The PDK used here is ASAP7 with modified .lib files: the timing, capacitance and power values were changed, while the .lef, .gds and wire RC files are unchanged. All results below are for the modified .lib, and differ from what the original PDK gives.

**src/rtl/bit_stuffer.sv**
```systemverilog
// USB transmit bit stuffer: inserts a 0 after every STUFF_LEN consecutive 1s
// ahead of the NRZI encoder and stalls the serializer for each inserted bit.
module bit_stuffer #(
    parameter int unsigned STUFF_LEN = 6,
    parameter int unsigned CNT_W     = 3
) (
    input  logic       clk,
    input  logic       rst_b,
    input  logic       bstr_in,
    input  logic [1:0] bstr_in_ready,
    output logic       stall,
    output logic       bstr_out,
    output logic [1:0] bstr_out_ready,
    output logic       stuffed
);

    localparam int unsigned TYPE_W = 2;

    typedef enum logic {
        ST_PASS  = 1'b0,
        ST_STUFF = 1'b1
    } state_e;

    state_e              state_q,          state_d;
    logic [CNT_W-1:0]    ones_cnt_q,       ones_cnt_d;
    logic [TYPE_W-1:0]   held_type_q,      held_type_d;
    logic                bstr_out_q,       bstr_out_d;
    logic [TYPE_W-1:0]   bstr_out_ready_q, bstr_out_ready_d;
    logic                stuffed_q,        stuffed_d;
    logic [CNT_W-1:0]    cnt_inc;

    // State and output registers; reset discards any pending insertion.
    always_ff @(posedge clk or negedge rst_b) begin
        if (!rst_b) begin
            state_q          <= ST_PASS;
            ones_cnt_q       <= '0;
            held_type_q      <= '0;
            bstr_out_q       <= 1'b1;
            bstr_out_ready_q <= '0;
            stuffed_q        <= 1'b0;
        end else begin
            state_q          <= state_d;
            ones_cnt_q       <= ones_cnt_d;
            held_type_q      <= held_type_d;
            bstr_out_q       <= bstr_out_d;
            bstr_out_ready_q <= bstr_out_ready_d;
            stuffed_q        <= stuffed_d;
        end
    end

    // Next-state and next-output decode.
    always_comb begin
        state_d          = state_q;
        ones_cnt_d       = ones_cnt_q;
        held_type_d      = held_type_q;
        bstr_out_d       = bstr_out_q;
        bstr_out_ready_d = bstr_out_ready_q;
        stuffed_d        = 1'b0;
        cnt_inc          = ones_cnt_q + CNT_W'(1);

        unique case (state_q)
            ST_PASS: begin
                if (bstr_in_ready != TYPE_W'(0)) begin
                    bstr_out_d       = bstr_in;
                    bstr_out_ready_d = bstr_in_ready;
                    if (bstr_in) begin
                        ones_cnt_d = cnt_inc;
                        // Run complete: emit a 0 next cycle under this packet's type.
                        if (cnt_inc == CNT_W'(STUFF_LEN)) begin
                            held_type_d = bstr_in_ready;
                            state_d     = ST_STUFF;
                        end
                    end else begin
                        ones_cnt_d = '0;
                    end
                end else begin
                    // Idle gap: line rests at 1 and runs never span packets.
                    bstr_out_d       = 1'b1;
                    bstr_out_ready_d = '0;
                    ones_cnt_d       = '0;
                end
            end
            ST_STUFF: begin
                // Inputs are held by upstream and ignored here.
                bstr_out_d       = 1'b0;
                bstr_out_ready_d = held_type_q;
                stuffed_d        = 1'b1;
                ones_cnt_d       = '0;
                state_d          = ST_PASS;
            end
            default: begin
                state_d = ST_PASS;
            end
        endcase
    end

    // Stall is a pure decode of the state register.
    assign stall          = (state_q == ST_STUFF);
    assign bstr_out       = bstr_out_q;
    assign bstr_out_ready = bstr_out_ready_q;
    assign stuffed        = stuffed_q;

endmodule

```
**config.mk**
```make
export PLATFORM = asap7
export DESIGN_NAME = bit_stuffer
export DESIGN_NICKNAME = d
export VERILOG_FILES = /design/src/rtl/bit_stuffer.sv
export SDC_FILE = /design/constraint.sdc
export NUM_CORES = 1
export LEC_CHECK = 0
export ABC_AREA = 1
export BC_NLDM_LIB_FILES = /design/modified/asap7sc7p5t_AO_RVT_FF_nldm_211120.lib /design/modified/asap7sc7p5t_INVBUF_RVT_FF_nldm_220122.lib /design/modified/asap7sc7p5t_OA_RVT_FF_nldm_211120.lib /design/modified/asap7sc7p5t_SIMPLE_RVT_FF_nldm_211120.lib /design/modified/asap7sc7p5t_SEQ_RVT_FF_nldm_220123.lib
export BUFFER_PORTS_ARGS = -buffer_cell BUFx3_ASAP7_75t_R
export CELL_PAD_IN_SITES_DETAIL_PLACEMENT = 0
export CELL_PAD_IN_SITES_GLOBAL_PLACEMENT = 1
export CORE_AREA = 1.5 1.5 5.6 5.8
export CORNER = BC
export DETAILED_ROUTE_END_ITERATION = 6
export DIE_AREA = 0 0 7.1 7.3
export PLACE_DENSITY = 0.87
export SYNTH_ARGS = -nofsm -noshare
export SYNTH_HDL_FRONTEND = slang
export SYNTH_SLANG_ARGS = --single-unit
```
**constraint.sdc**
```tcl
# times in ps, capacitances in fF
create_clock -name clk -period 205 [get_ports clk]
set_input_delay 41 -clock clk [delete_from_list [all_inputs] [get_ports clk]]
set_output_delay 41 -clock clk [all_outputs]
set_load 5 [all_outputs]
```
**asap7_excerpts/config.mk**
```make
# Some lines of asap7/config.mk
# The design's config.mk overrides what is set with ?=.
export DONT_USE_CELLS          = *x1p*_ASAP7* *xp*_ASAP7*
export DONT_USE_CELLS          += SDF* ICG*
export PLACE_DENSITY ?= 0.60
export MIN_ROUTING_LAYER       ?= M2
export MIN_CLK_ROUTING_LAYER   ?= M4
export MAX_ROUTING_LAYER       ?= M7
```
**asap7_excerpts/tech.lef**
```lef
# Some lines of asap7/lef/asap7_tech_1x_201209.lef
LAYER M1
  TYPE ROUTING ;
  DIRECTION VERTICAL ;
  PITCH 0.036 ;
  WIDTH 0.018 ;
END M1
LAYER M2
  TYPE ROUTING ;
  DIRECTION HORIZONTAL ;
  WIDTH 0.018 ;
  PITCH 0.045 0.036 ;
END M2
LAYER M3
  TYPE ROUTING ;
  DIRECTION VERTICAL ;
  PITCH 0.036 ;
  WIDTH 0.018 ;
END M3
LAYER M4
  TYPE ROUTING ;
  DIRECTION HORIZONTAL ;
  PITCH 0.048 ;
  WIDTH 0.024 ;
END M4
LAYER M5
  TYPE ROUTING ;
  DIRECTION VERTICAL ;
  PITCH 0.048 ;
  WIDTH 0.024 ;
END M5
LAYER M6
  TYPE ROUTING ;
  DIRECTION HORIZONTAL ;
  PITCH 0.064 ;
  WIDTH 0.032 ;
END M6
LAYER M7
  TYPE ROUTING ;
  DIRECTION VERTICAL ;
  PITCH 0.064 ;
  WIDTH 0.032 ;
  TYPE ROUTING ;
  DIRECTION VERTICAL ;
END M7
# Some lines of asap7/lef/asap7sc7p5t_28_R_1x_220121a.lef
SITE asap7sc7p5t
  CLASS CORE ;
  SIZE 0.054 BY 0.270 ;
END asap7sc7p5t
```
**asap7_excerpts/setRC.tcl**
```tcl
# Some lines of asap7/setRC.tcl
# Resistance in kohm and capacitance in fF, per um of wire. Final timing uses extracted values instead.
set_layer_rc -layer M2 -resistance 4.62311E-02 -capacitance 1.84542E-01
set_layer_rc -layer M3 -resistance 3.63251E-02 -capacitance 1.53955E-01
set_layer_rc -layer M4 -resistance 2.03083E-02 -capacitance 1.89434E-01
set_layer_rc -layer M5 -resistance 1.93005E-02 -capacitance 1.71593E-01
set_layer_rc -layer M6 -resistance 1.18619E-02 -capacitance 1.76146E-01
set_layer_rc -layer M7 -resistance 1.25311E-02 -capacitance 1.47030E-01
set_wire_rc -signal -resistance 3.23151E-02 -capacitance 1.73323E-01
set_wire_rc -clock -resistance 5.13971E-02 -capacitance 1.44549E-01
```
**asap7_excerpts/modified/cells.lib**
```liberty
/* Modified .lib (not the original ASAP7 values) */
/* Excerpt of the modified library that the flow read. Cells: for some kinds of gate, the type with
   the most instances after synthesis of run 1. Some cells of the worst setup path after layout of
   run 1 are included. Some of that path's arcs have their delay table, with only the index points
   near the path's slews and loads. The other tables are samples, cut to their first index points.
   Units and nominal conditions, the same in each file, are given once. Everything else is left out.
   */
/* /design/modified/asap7sc7p5t_AO_RVT_FF_nldm_211120.lib (modified) */
library (asap7sc7p5t_AO_RVT_FF_nldm_211120) {
  delay_model : table_lookup;
  capacitive_load_unit (1,ff);
  leakage_power_unit : "1pW";
  time_unit : "1ps";
  voltage_unit : "1V";
  nom_voltage : 0.77;
  lu_table_template (delay_template_7x7_x1) {
    variable_1 : input_net_transition;
    variable_2 : total_output_net_capacitance;
  }
  cell (AO21x1_ASAP7_75t_R) {
    area : 0.08748;
    leakage_power () {
      value : 51.6695;
    }
    pin (Y) {
      direction : output;
      function : "(A1 * A2) + (B)";
      timing () {
        related_pin : "A1";
        timing_sense : positive_unate;
        timing_type : combinational;
        cell_rise (delay_template_7x7_x1) {
          index_1 ("5, 10");
          index_2 ("0.72, 1.44, 2.88");
          values ( \
            "13.6591, 16.1789, 20.6923", \
            "14.6317, 17.1556, 21.663" \
          );
        }
      }
    }
    pin (A1) {
      direction : input;
      capacitance : 0.644808;
      rise_capacitance : 0.644808;
      fall_capacitance : 0.636061;
    }
    pin (A2) {
      direction : input;
      capacitance : 0.65954;
      rise_capacitance : 0.65954;
      fall_capacitance : 0.659361;
    }
    pin (B) {
      direction : input;
      capacitance : 0.659842;
      rise_capacitance : 0.651891;
      fall_capacitance : 0.659842;
    }
  }
}
/* /design/modified/asap7sc7p5t_INVBUF_RVT_FF_nldm_220122.lib (modified) */
library (asap7sc7p5t_INVBUF_RVT_FF_nldm_211120) {
  lu_table_template (delay_template_7x7_x1) {
    variable_1 : input_net_transition;
    variable_2 : total_output_net_capacitance;
  }
  power_lut_template (power_template_7x7_x1) {
    variable_1 : input_transition_time;
    variable_2 : total_output_net_capacitance;
  }
  cell (BUFx3_ASAP7_75t_R) {
    area : 0.08748;
    pin (Y) {
      direction : output;
      function : "A";
      timing () {
        related_pin : "A";
        timing_sense : positive_unate;
        timing_type : combinational;
        cell_rise (delay_template_7x7_x1) {
          index_1 ("5, 10, 20, 40");
          index_2 ("2.88, 5.76");
          values ( \
            "11.9436, 14.5517", \
            "13.2998, 15.898", \
            "15.7455, 18.355", \
            "19.0157, 21.6545" \
          );
        }
      }
    }
    pin (A) {
      direction : input;
      capacitance : 0.672708;
      rise_capacitance : 0.672565;
      fall_capacitance : 0.672708;
    }
  }
  cell (INVx1_ASAP7_75t_R) {
    area : 0.04374;
    leakage_power () {
      value : 35.8778;
    }
    pin (Y) {
      direction : output;
      function : "!A";
      internal_power () {
        related_pin : "A";
        rise_power (power_template_7x7_x1) {
          index_1 ("5, 10");
          index_2 ("0.72, 1.44");
          values ( \
            "0.17797, 0.183293", \
            "0.171355, 0.174558" \
          );
        }
      }
    }
    pin (A) {
      direction : input;
      capacitance : 0.512787;
      rise_capacitance : 0.512759;
      fall_capacitance : 0.512787;
    }
  }
  cell (INVx2_ASAP7_75t_R) {
    area : 0.05832;
    pin (Y) {
      direction : output;
      function : "!A";
      timing () {
        related_pin : "A";
        timing_sense : negative_unate;
        timing_type : combinational;
        cell_rise (delay_template_7x7_x1) {
          index_1 ("10, 20, 40, 80");
          index_2 ("2.88, 5.76, 11.52");
          values ( \
            "6.14107, 8.87789, 14.374", \
            "8.10929, 11.404, 16.8976", \
            "10.7648, 15.2353, 21.8472", \
            "14.5182, 20.4718, 29.4174" \
          );
        }
      }
    }
    pin (A) {
      direction : input;
      capacitance : 0.990337;
      rise_capacitance : 0.989618;
      fall_capacitance : 0.990337;
    }
  }
}
/* /design/modified/asap7sc7p5t_OA_RVT_FF_nldm_211120.lib (modified) */
library (asap7sc7p5t_OA_RVT_FF_nldm_211120) {
  lu_table_template (delay_template_7x7_x1) {
    variable_1 : input_net_transition;
    variable_2 : total_output_net_capacitance;
  }
  power_lut_template (power_template_7x7_x1) {
    variable_1 : input_transition_time;
    variable_2 : total_output_net_capacitance;
  }
  cell (OAI21x1_ASAP7_75t_R) {
    area : 0.11664;
    leakage_power () {
      value : 113.553;
    }
    pin (Y) {
      direction : output;
      function : "(!A1 * !A2) + (!B)";
      timing () {
        related_pin : "A1";
        timing_sense : negative_unate;
        timing_type : combinational;
        cell_rise (delay_template_7x7_x1) {
          index_1 ("5, 10, 20");
          index_2 ("0.72, 1.44, 2.88");
          values ( \
            "4.6507, 5.81942, 8.08067", \
            "5.56901, 6.71939, 8.98756", \
            "7.10156, 8.52445, 10.9541" \
          );
        }
      }
      internal_power () {
        related_pin : "B";
        when : "(!A1 * A2)";
        rise_power (power_template_7x7_x1) {
          index_1 ("5, 10");
          index_2 ("0.72, 1.44");
          values ( \
            "0.475231, 0.48442", \
            "0.464222, 0.469767" \
          );
        }
      }
    }
    pin (A1) {
      direction : input;
      capacitance : 1.02854;
      rise_capacitance : 1.02854;
      fall_capacitance : 1.01668;
    }
    pin (A2) {
      direction : input;
      capacitance : 0.895504;
      rise_capacitance : 0.894416;
      fall_capacitance : 0.895504;
    }
    pin (B) {
      direction : input;
      capacitance : 1.14448;
      rise_capacitance : 1.14396;
      fall_capacitance : 1.14448;
    }
  }
}
/* /design/modified/asap7sc7p5t_SIMPLE_RVT_FF_nldm_211120.lib (modified) */
library (asap7sc7p5t_SIMPLE_RVT_FF_nldm_250407) {
  lu_table_template (delay_template_7x7) {
    variable_1 : input_net_transition;
    variable_2 : total_output_net_capacitance;
  }
  cell (AND2x2_ASAP7_75t_R) {
    area : 0.08748;
    cell_leakage_power : 63.9726;
    leakage_power () {
      value : 63.9726;
    }
    pin (Y) {
      direction : output;
      function : "(A * B)";
      timing () {
        related_pin : "A";
        timing_sense : positive_unate;
        timing_type : combinational;
        cell_rise (delay_template_7x7) {
          index_1 ("5, 10");
          index_2 ("1.44, 2.88, 5.76");
          values ( \
            "9.23567, 10.8171, 13.5451", \
            "9.85213, 11.432, 14.1564" \
          );
        }
      }
    }
    pin (A) {
      direction : input;
      capacitance : 0.452422;
      rise_capacitance : 0.452422;
      fall_capacitance : 0.443389;
    }
    pin (B) {
      direction : input;
      capacitance : 0.461609;
      rise_capacitance : 0.460911;
      fall_capacitance : 0.461609;
    }
  }
  cell (NAND2x2_ASAP7_75t_R) {
    area : 0.1458;
    cell_leakage_power : 170.875;
    leakage_power () {
      value : 170.875;
    }
    pin (Y) {
      direction : output;
      function : "(!A) + (!B)";
      timing () {
        related_pin : "A";
        timing_sense : negative_unate;
        timing_type : combinational;
        cell_rise (delay_template_7x7) {
          index_1 ("5, 10");
          index_2 ("1.44, 2.88, 5.76");
          values ( \
            "8.31841, 10.4975, 14.7272", \
            "10.0965, 12.2888, 16.5455" \
          );
        }
      }
    }
    pin (A) {
      direction : input;
      capacitance : 1.59531;
      rise_capacitance : 1.59531;
      fall_capacitance : 1.5475;
    }
    pin (B) {
      direction : input;
      capacitance : 1.68854;
      rise_capacitance : 1.68564;
      fall_capacitance : 1.68854;
    }
  }
  cell (NOR2x2_ASAP7_75t_R) {
    area : 0.1458;
    cell_leakage_power : 117.438;
    leakage_power () {
      value : 117.438;
    }
    pin (Y) {
      direction : output;
      function : "(!A * !B)";
      timing () {
        related_pin : "A";
        timing_sense : negative_unate;
        timing_type : combinational;
        cell_rise (delay_template_7x7) {
          index_1 ("5, 10");
          index_2 ("1.44, 2.88");
          values ( \
            "5.87354, 7.53179", \
            "6.90709, 8.62305" \
          );
        }
      }
    }
    pin (A) {
      direction : input;
      capacitance : 1.91856;
      rise_capacitance : 1.85529;
      fall_capacitance : 1.91856;
    }
    pin (B) {
      direction : input;
      capacitance : 2.02619;
      rise_capacitance : 2.02619;
      fall_capacitance : 2.02235;
    }
  }
  cell (TIEHIx1_ASAP7_75t_R) {
    area : 0.04374;
    cell_leakage_power : 0.518908;
    leakage_power () {
      value : 0.518908;
    }
    pin (H) {
      direction : output;
      function : "1";
    }
  }
}
/* /design/modified/asap7sc7p5t_SEQ_RVT_FF_nldm_220123.lib (modified) */
library (asap7sc7p5t_SEQ_RVT_FF_nldm_220123) {
  lu_table_template (delay_template_7x7) {
    variable_1 : input_net_transition;
    variable_2 : total_output_net_capacitance;
  }
  power_lut_template (passive_power_template_7x1) {
    variable_1 : input_transition_time;
  }
  cell (DFFASRHQNx1_ASAP7_75t_R) {
    area : 0.37908;
    leakage_power () {
      value : 221.178;
    }
    pin (QN) {
      direction : output;
      function : "IQN";
      timing () {
        related_pin : "CLK";
        timing_sense : non_unate;
        timing_type : rising_edge;
        cell_fall (delay_template_7x7) {
          index_1 ("5, 10, 20");
          index_2 ("1.44, 2.88, 5.76, 11.52");
          values ( \
            "34.779, 40.2107, 48.4953, 61.8561", \
            "36.101, 41.5333, 49.8154, 63.1757", \
            "38.5056, 43.9452, 52.2278, 65.5858" \
          );
        }
      }
    }
    pin (CLK) {
      direction : input;
      capacitance : 0.442774;
      rise_capacitance : 0.442774;
      fall_capacitance : 0.442603;
      internal_power () {
        when : "(!D * !RESETN * !SETN * !QN)";
        rise_power (passive_power_template_7x1) {
          index_1 ("5, 10, 20");
          values ( \
            "0.364605, 0.359329, 0.354219" \
          );
        }
      }
    }
    pin (D) {
      direction : input;
      capacitance : 0.548618;
      rise_capacitance : 0.548618;
      fall_capacitance : 0.54605;
    }
    pin (RESETN) {
      direction : input;
      capacitance : 0.70656;
      rise_capacitance : 0.70656;
      fall_capacitance : 0.704267;
    }
    pin (SETN) {
      direction : input;
      capacitance : 1.02472;
      rise_capacitance : 1.02266;
      fall_capacitance : 1.02472;
    }
    ff (IQN,IQNN) {
      clear : "!SETN";
      clocked_on : "CLK";
      next_state : "!D";
      preset : "!RESETN";
    }
  }
}
```
The following results are with the modified .lib, not the original.
# --- Yosys cells after proc, flatten, opt, wreduce, memory -nomap -nowiden ---
# Index checks and enable logic that the tools add are counted.
op_classes:
  mux: 12
  n_bitwise: 1
  reduce_logical: 2
  eq_ne: 1
  addsub: 1
ops:
  columns: ["cell", "n"]
  rows:
  - ["$mux W3", 2]
  - ["$pmux W3 S2", 1]
  - ["$mux W1", 5]
  - ["$pmux W1 S2", 2]
  - ["$pmux W2 S2", 1]
  - ["$reduce_and A4 Y1", 1]
  - ["$add A3 B1 Y3 const B", 1]
  - ["$eq A3 B3 Y1 const B", 1]
  - ["$mux W2", 1]
  - ["$reduce_bool A2 Y1", 1]
  - ["$not A1 Y1", 1]
word_totals:
  elab_cells: 23
  reg_bits: 10
  inputBits: 5

# --- Depth between registers and ports, before layout ---
# Gate-level depths: netlist of run 1.
depth:
  depth_word: 6
  mapped_depth: 6

# --- Least setup slack after synthesis of run 1 ---
# OpenSTA, ideal clock, no wires.
synth_timing:
  path_type: "reg-to-output"
  start: "register state_q (netlist: stall)"
  end: "output stall"
  path_stages_with_launch: 2
  slack_ps: 105.2
  n_path_buf: 0
  t_arrival_ps: 58.8
  cell_sequence: "DFFASRHQNx1 > INVx2"
synth_rtl:
  columns: ["element", "line", "rtl"]
  rows:
  - ["start: declaration", "24", "state_e state_q, state_d;"]
  - ["start signal: assignment", "42", "state_q <= state_d;"]
  - ["end: declaration", "11", "output logic stall,"]
# No word-level cell between the ends.

# --- Worst setup path in the final report of run 1 ---
layout_timing:
  start: "register state_q (netlist: stall)"
  end: "output stall"
# No word-level cell between the ends.

# --- The excerpt's cells in the synthesized netlist of run 1 ---
synth_cells_by_type:
  columns: ["lib_cell", "n", "total_area_um2"]
  rows:
  - ["INVx1", 14, 0.612]
  - ["DFFASRHQNx1", 10, 3.791]
  - ["OAI21x1", 6, 0.700]
  - ["AND2x2", 4, 0.350]
  - ["AO21x1", 3, 0.262]
  - ["NAND2x2", 2, 0.292]
  - ["NOR2x2", 2, 0.292]
  - ["INVx2", 2, 0.117]
  - ["TIEHIx1", 1, 0.044]
  - ["other types (3)", 6, 0.525]
  - ["total", 50, 6.984]

# --- Worst setup path after layout of run 1, arc by arc ---
# With extracted wires. A load is pins plus wire; the timer also models wire resistance, so a delay can differ from the table's value at that load.
layout_path_start:
  path_type: "reg-to-output"
  launch_clk_at_ps: 24.6
layout_path_arcs:
  columns: ["lib_cell", "arc", "edges", "wire_delay_in_ps", "input_slew_ps", "fanout", "output_load_fF", "arc_delay_ps"]
  rows:
  - ["DFFASRHQNx1", "CLK -> QN", "rise -> fall", 0.0, 10.6, 6, 5.27, 48.3]
  - ["INVx2", "A -> Y", "fall -> rise", 0.5, 34.4, 4, 3.06, 10.2]
  - ["BUFx3", "A -> Y", "rise -> rise", 0.1, 12.7, 1, 5.17, 15.7]
layout_path_end:
  t_arrival_ps: 100.0
  t_required_ps: 164.0
  slack_ps: 64.0

The following results are with the modified .lib, not the original.
==> results.cfg, run 1 <==
[timing]
hold_viol_final = 0
maxSlewViolCount = 0
worst_pin_slew_ps = 36.4
rsz0062_at_grt = no
fin_crit_sh_pct = 68.8
fin_tns_setup_ps = 0
fmaxAchievable_mhz = 7090
maxSlewHeadroom_pct = 88.6
setup_viol = 0
min_period_ps = 141
fin_skew_ps = 1.19

[clocking]
h-tree-depth = 1
clk_path_buf_depth = 2
clk_pin_slew_ps = 11
cts_tree = done
cts-root-buf = BUFx2
clkLatencyLatePin_ps = 25
numClockSinks = 10
cts_buffers = 3
ctsHoldBuffers = 0
cts.repair.resized = 0
post-cts-setup-buffers = 0

[route]
drt_iter0_drc = 1
vias = 437
drt_wl_total_um = 106
avgRoutedWirePerCell_um = 1.05
wl_m2_um = 38
firstDrtPassIters = 2
vias_per_cell = 4.33
drc = 0
drtAntennaViolNets = 0
wl_m3_um = 55
dr_wl_m4_um = 7

[place]
dp_hpwl_um = 89.2
numPortBuffers = 9
dpl_cell_area_um2 = 9.04
place_congestion = 0.492

[floorplan]
die_area_um2 = 51.8
coreArea_um2 = 16.4
die_w_um = 7.10
io_pins = 10
start_util_pct = 42.6
row_count = 15
die_h_um = 7.30

[worst_setup_path]
path_cells = INVx2 > BUFx3
cp_data_required_time_ps = 164
path_class = flip-flop to output pin
end_kind = output pin
cp.arrival_ps = 100
path_max_fanout = 6
ff2ff_path_depth = 4
start_kind = flip-flop
critPathMaxStageDelay_ps = 48
critPathSlowestCell = DFFASRHQNx1

[finish]
insertedDiodeCount = 0
fillers = 97
areaGrowthSynthToFinish_pct = 32.6
nets = 78
drive_gt1_share_pct = 31.0
finalInstanceArea_um2 = 9.26

[min_path]
hp-class = input pin to async pin

[logic_synthesis]
yosysWarnings = 1
synth_area_per_cell_um2 = 0.140
yosys.cell_types.count = 12
ys_ff_latch = 10
synth_seq_area_share_pct = 54.3
synth_area_um2 = 6.98
synthCells = 50

[grt]
grt_pass1_wl_um = 178
grt_max_degree = 11
grt-ovfl-total = 0
grt_pass1_vias = 426
grt_usage_pct = 2.81

[power_and_ir_drop]
peakVddDrop_v = 0.00326
p_per_area_nw_per_um2 = 13600
leakagePower_nw = 4.47

[outcome]
outcome = complete, no violations

[flow_run]
drv_cap = 0
final timing paths:
check                               endpoint             start  slack, ps
setup / recovery                       stall             stall         64
hold / removal             bstr_out_ready[1]             rst_b         12
setup reg to reg              held_type_q[0]             stall        108
hold reg to reg               held_type_q[1]    held_type_q[1]         32
max in group asynchronous           bstr_out             rst_b        176
min in group clk              held_type_q[1]  bstr_in_ready[1]         25
cell usage after synthesis:
master	n	area, um2
AND2x2	4	0.350
NOR2x1	2	0.175
INVx1	14	0.612
INVx2	2	0.117
TIEHIx1	1	0.0437
OAI21x1	6	0.700
DFFASRHQNx1	10	3.79
NOR2x2	2	0.292
AND3x1	2	0.175
NAND2x1	2	0.175
AO21x1	3	0.262
NAND2x2	2	0.292
per-layer routing:
| metal | share of wire, % | global-route usage [%] | vias to the layer above |
|---|---|---|---|
| M7 | 0 | 0 | - |
| M6 | 0 | 0 | 0 |
| M5 | 3.8 | 2.21 | 0 |
| M4 | 6.6 | 0.649 | 4 |
| M3 | 52 | 5.61 | 18 |
| M2 | 36 | 5.34 | 239 |
| M1 | - | - | 176 |
layout make-up:
type | instances | area, um2 | area share (%)
tie | 10 | 0.437 | 4.72
multi-input combinational | 23 | 2.42 | 26.1
timing repair buffer | 9 | 0.787 | 8.50
clock buffer | 3 | 0.219 | 2.36
sequential | 10 | 3.79 | 40.9
inverter | 16 | 0.729 | 7.87
tap | 30 | 0.875 | 9.45
worst max-delay path: cells and delay by family, from the launching register on:
| family | cells | cell delay, ps |
|---|---|---|
| buf+inv | 2 | 26 |
| flops | 1 | 48 |
placed cells by master, fill, tap and decap left out:
master and instances:
NAND2x1 2, OAI21x1 6, NOR2x1 2, INVx1 14, NAND2x2 2, TIEHIx1 10
BUFx2 3, AND2x2 4, BUFx3 9, NOR2x2 2, DFFASRHQNx1 10, AND3x1 2
INVx2 2, AO21x1 3
per-stage QoR:
stage	util (%)	hold slack, ps	worst slack [ps]	total power [W]	cells
3_5_place_dp	55.1	32.1	91.4	0.0000852	98
3_3_place_gp	55.1	32.0	93.4	0.0000850	98
5_1_grt	56.4	10.8	61.2	0.000131	101
2_1_floorplan	-	18.8	105	0.0000770	59
4_1_cts	56.4	11.6	64.1	0.000127	101
6_report	56.4	11.8	64.0	0.000126	101
logic make-up after synthesis:
kind of cell           synth area share (%)
buffers and inverters                  10.4
AND/OR/NAND/NOR                        20.9
flip-flops                             54.3
AO/OA/AOI/OAI                          13.8
other                                 0.626
where the power goes:
group / switching [W] / internal, W
clock: 0.0000210 / 0.0000209
sequential: 0.00000172 / 0.0000579
combinational: 0.0000135 / 0.0000109
state kept, by name, summed over array words and instances, names as in the netlist:
register	cells
bstr_out_ready	2
stall	1
stuffed	1
ones_cnt_q	3
held_type_q	2
bstr_out	1
(Power assumes the default switching activity.)
==> inputs of run 2 (changes only) <==
- CORE_AREA: 1.5 1.5 5.6 5.8 -> unset
- CORE_MARGIN: unset -> 1.5
- CORE_UTILIZATION: unset -> 41
- DIE_AREA: 0 0 7.1 7.3 -> unset
- PLACE_DENSITY: 0.87 -> 0.85
- clock period: 205 -> 130 ps (I/O delays scaled with it)
The following results are with the modified .lib, not the original.
==> run 2 against run 1 <==
Against the previous run:
- clock skew decreased by 0.10 ps
- cell area rose by 2.0%
- sequential power grew 57%
- critical path depth is the same
- clock power grew to 2.6 times the previous value
- cell count is the same
- non-clock buffer count up 1
- via count up 2.5%
- routed wire length shrank 2.8%
- register-to-register slack worse by 74 ps
- sequential share of layout area is 0.82 points lower
- combinational power up 60%
- critical endpoint unchanged
- largest cell class unchanged
- largest power group is now the clock network
==> results.cfg, run 2 (synthesis gave the netlist of run 1 again) <==
[clocking]
post-cts-setup-buffers = 0
clk_pin_slew_ps = 13
cts-root-buf = BUFx2
cts_tree = done
cts.repair.resized = 0
numClockSinks = 10
h-tree-depth = 1
clk_path_buf_depth = 2
clkLatencyLatePin_ps = 26
cts_buffers = 3
ctsHoldBuffers = 1

[route]
avgRoutedWirePerCell_um = 1.02
dr_wl_m4_um = 7
wl_m2_um = 42
firstDrtPassIters = 1
drtAntennaViolNets = 0
drt_wl_total_um = 103
vias_per_cell = 4.44
wl_m3_um = 46
drt_iter0_drc = 0
vias = 448
drc = 0

[worst_setup_path]
start_kind = flip-flop
path_max_fanout = 6
critPathMaxStageDelay_ps = 48
end_kind = output pin
critPathSlowestCell = DFFASRHQNx1
path_class = flip-flop to output pin
cp.arrival_ps = 100
path_cells = INVx2 > BUFx3
cp_data_required_time_ps = 104

[outcome]
outcome = complete, no violations

[finish]
post-route-util_pct = 60.9
top_register = ones_cnt_q
nets = 79
areaGrowthSynthToFinish_pct = 35.3
final_cell_mix = 14 x INVx1, 10 x DFFASRHQNx1, 10 x TIEHIx1
largest_reg_flops = 3
final_common_cell = INVx1
fillers = 100
insertedDiodeCount = 0
drive_gt1_share_pct = 32.9

[flow_run]
drv_cap = 0

[grt]
grt-ovfl-total = 0
grt_max_degree = 11
grt_pass1_wl_um = 174
grt_pass1_vias = 449
grt_usage_pct = 2.86

[floorplan]
coreArea_um2 = 15.5
die_area_um2 = 50.8
row_count = 14
die_w_um = 7.13
die_h_um = 7.13
io_pins = 10
start_util_pct = 45.0

[power_and_ir_drop]
power_w = 0.000242
p_per_area_nw_per_um2 = 25600
leakagePower_nw = 4.70
peakVddDrop_v = 0.00628

[timing]
setup_viol = 0
fin_skew_ps = 1.09
fmaxAchievable_mhz = 7920
rsz0062_at_grt = no
min_period_ps = 126
maxSlewHeadroom_pct = 88.9
maxSlewViolCount = 0
hold_viol_final = 0
fin_tns_setup_ps = 0
fin_crit_sh_pct = 97.2
worst_pin_slew_ps = 35.5

[place]
numPortBuffers = 9
place_congestion = 0.481
dp_hpwl_um = 83.4

[min_path]
hp-class = input pin to async pin
## run 2: cell count changes in the layout (fill, tap and decap cells not counted)
cell | previous run | this run
BUFx8 | 0 | 1
BUFx2 | 3 | 4
## run 2: where the power goes
part           internal [W]   total, W  leakage (nW)  switching, W
Clock             0.0000692   0.000110         0.334     0.0000403
Sequential        0.0000910  0.0000937          1.25    0.00000265
Combinational     0.0000177  0.0000391          3.11     0.0000214
Total              0.000178   0.000242          4.70     0.0000644
## run 2: layout make-up
cell class	instances	area, um2	area share, %
well taps	28	0.816	8.64
inverters	16	0.729	7.72
clock buffers	4	0.394	4.17
repair buffers	10	0.860	9.10
multi-input cells	23	2.42	25.6
flip-flops and latches	10	3.79	40.1
tie cells	10	0.437	4.63
## run 2: worst max-delay path, delay by kind of cell (launching register included)
kind / cells / cell delay [ps]
buffers and inverters: 2 / 25
DFF: 1 / 48
## run 2: per-stage QoR
stage	hold slack [ps]	setup WS (ps)	std cells	cell area [um2]
2_1_floorplan	3.82	38.8	59	7.38
3_3_place_gp	28.2	33.1	96	8.98
3_5_place_dp	28.3	32.7	96	8.98
4_1_cts	6.16	3.83	101	9.45
5_1_grt	5.55	0.0783	101	9.45
6_report	5.67	3.68	101	9.45
## run 2: worst paths after layout
check	start	to	slack, ps	cells after the start
setup / recovery	stall	stall	4	2
hold / removal	rst_b	ones_cnt_q[0]	6	2
setup reg to reg	stall	held_type_q[0]	34	4
hold reg to reg	held_type_q[1]	held_type_q[1]	32	3
max in group asynchronous	rst_b	bstr_out	107	2
min in group clk	bstr_in_ready[1]	held_type_q[1]	8	3
## run 2: routing by layer
metal	GRT usage (%)	up-vias	part of all wire (%)
M2	5.42	239	41
M7	0	-	0
M4	1.58	8	6.8
M3	5.13	21	45
M6	0	0	0
M1	-	180	-
M5	2.03	0	5.8
==> inputs of run 3 (changes only) <==
- CORE_AREA: unset -> 1.5 1.5 5.6 5.8
- CORE_MARGIN: 1.5 -> unset
- CORE_UTILIZATION: 41 -> unset
- CTS_BUF_LIST: unset -> BUFx16f_ASAP7_75t_R
- DIE_AREA: unset -> 0 0 7.1 7.3
- PLACE_DENSITY: 0.85 -> 0.87
- clock period: 130 -> 159 ps (I/O delays scaled with it)
The following results are with the modified .lib, not the original.
==> run 3 against run 2 <==
Against the previous run:
- combinational power decreased by 19%
- worst hold slack improved by 0.94 ps
- power grew 40%
- non-clock buffer count decreased by 1
- critical path depth stayed put
- global-route usage grew 0.12 points
- utilization up 0.43 points
==> results.cfg, run 3 (synthesis gave the netlist of run 1 again) <==
[outcome]
outcome = complete, no violations

[route]
avgRoutedWirePerCell_um = 1.06
wl_m2_um = 37
vias = 444
drc = 0
drt_iter0_drc = 0
firstDrtPassIters = 1
drtAntennaViolNets = 0
wl_m3_um = 51
vias_per_cell = 4.35
dr_wl_m4_um = 12
drt_wl_total_um = 108

[finish]
final_common_cell = INVx1
post-route-util_pct = 61.3
top_register = ones_cnt_q
nets = 78
insertedDiodeCount = 0
largest_reg_flops = 3
finalInstanceArea_um2 = 10.1
drive_gt1_share_pct = 31.9
multi_input_area_um2 = 2.42
final_cells = 102
fillers = 82
final_cell_mix = 14 x INVx1, 10 x DFFASRHQNx1, 10 x TIEHIx1
areaGrowthSynthToFinish_pct = 44.0
seq_area_um2 = 3.79

[min_path]
hp-class = input pin to async pin

[timing]
maxSlewHeadroom_pct = 88.7
setup_slack_ps = 29.3
fin_crit_sh_pct = 81.6
worst_pin_slew_ps = 36.3
rsz0062_at_grt = no
hold_viol_final = 0
min_period_ps = 130
maxSlewViolCount = 0
fin_skew_ps = 0.715
setup_viol = 0
fmaxAchievable_mhz = 7710
fin_tns_setup_ps = 0

[power_and_ir_drop]
peakVddDrop_v = 0.0136
p_per_area_nw_per_um2 = 33700
leakagePower_nw = 5.50

[worst_setup_path]
path_class = flip-flop to output pin
path_max_fanout = 6
cp.arrival_ps = 98
end_kind = output pin
start_kind = flip-flop
cp_data_required_time_ps = 127

[place]
dpl_cell_area_um2 = 9.04
place_congestion = 0.491
numPortBuffers = 9
dpl.cell_count = 98
post-place-ws_ps = 54.6
dp_hpwl_um = 88.7

[grt]
grt_pass1_vias = 426
grt_max_degree = 11
grt_usage_pct = 2.98
grt_pass1_wl_um = 181
grt-ovfl-total = 0

[flow_run]
drv_cap = 0

[floorplan]
io_pins = 10
die_w_um = 7.10
coreArea_um2 = 16.4
die_h_um = 7.30
row_count = 15
die_area_um2 = 51.8
start_util_pct = 42.6

[clocking]
ctsHoldBuffers = 0
numClockSinks = 10
cts_tree = done
h-tree-depth = 1
post-cts-setup-buffers = 0
cts.repair.resized = 0
cts_buffers = 3
cts-root-buf = BUFx16f
clk_pin_slew_ps = 5
clkLatencyLatePin_ps = 24
clk_path_buf_depth = 2
[run 3: stage by stage]
stage                     total power, W  hold WS, ps
after detailed placement        0.000110         32.3
after CTS                       0.000341         6.89
after global placement          0.000110         32.0
after global routing            0.000348         6.11
final                           0.000339         6.60
after floorplan                0.0000993         9.62
[run 3: power by group]
group,leakage [nW],switching [W],internal [W]
logic,3.06,0.0000174,0.0000141
registers,1.25,0.00000221,0.0000753
clock network,1.19,0.0000458,0.000184
total,5.50,0.0000655,0.000273
[run 3: per-layer routing]
metal  global-route usage (%)  share of wire (%)
M6                          0                  0
M4                       1.46                 11
M5                       2.21                5.6
M2                       5.63                 34
M3                       5.49                 47
M7                          0                  0
[run 3: worst max-delay path, stage by stage, from the launching register on]
cell,delay [ps]
DFFASRHQNx1,47
INVx2,10
BUFx3,16
[run 3: worst paths after layout]
path                                   from                 to  slack [ps]  depth (start not counted)
max                                   stall              stall          29                          2
min                                   rst_b  bstr_out_ready[1]           7                          1
max reg2reg                           stall     held_type_q[1]          63                          4
min reg2reg                  held_type_q[1]     held_type_q[1]          32                          3
max in group asynchronous             rst_b           bstr_out         137                          1
min in group clk           bstr_in_ready[1]     held_type_q[1]          17                          3
[run 3: area by class of cell]
type,instances,share of cell area (%)
Sequential cell,10,37.7
Multi-Input combinational cell,23,24.1
Clock buffer,3,9.57
Tap cell,30,8.70
Timing Repair Buffer,9,7.83
Inverter,16,7.25
Tie cell,10,4.35
Clock inverter,1,0.580
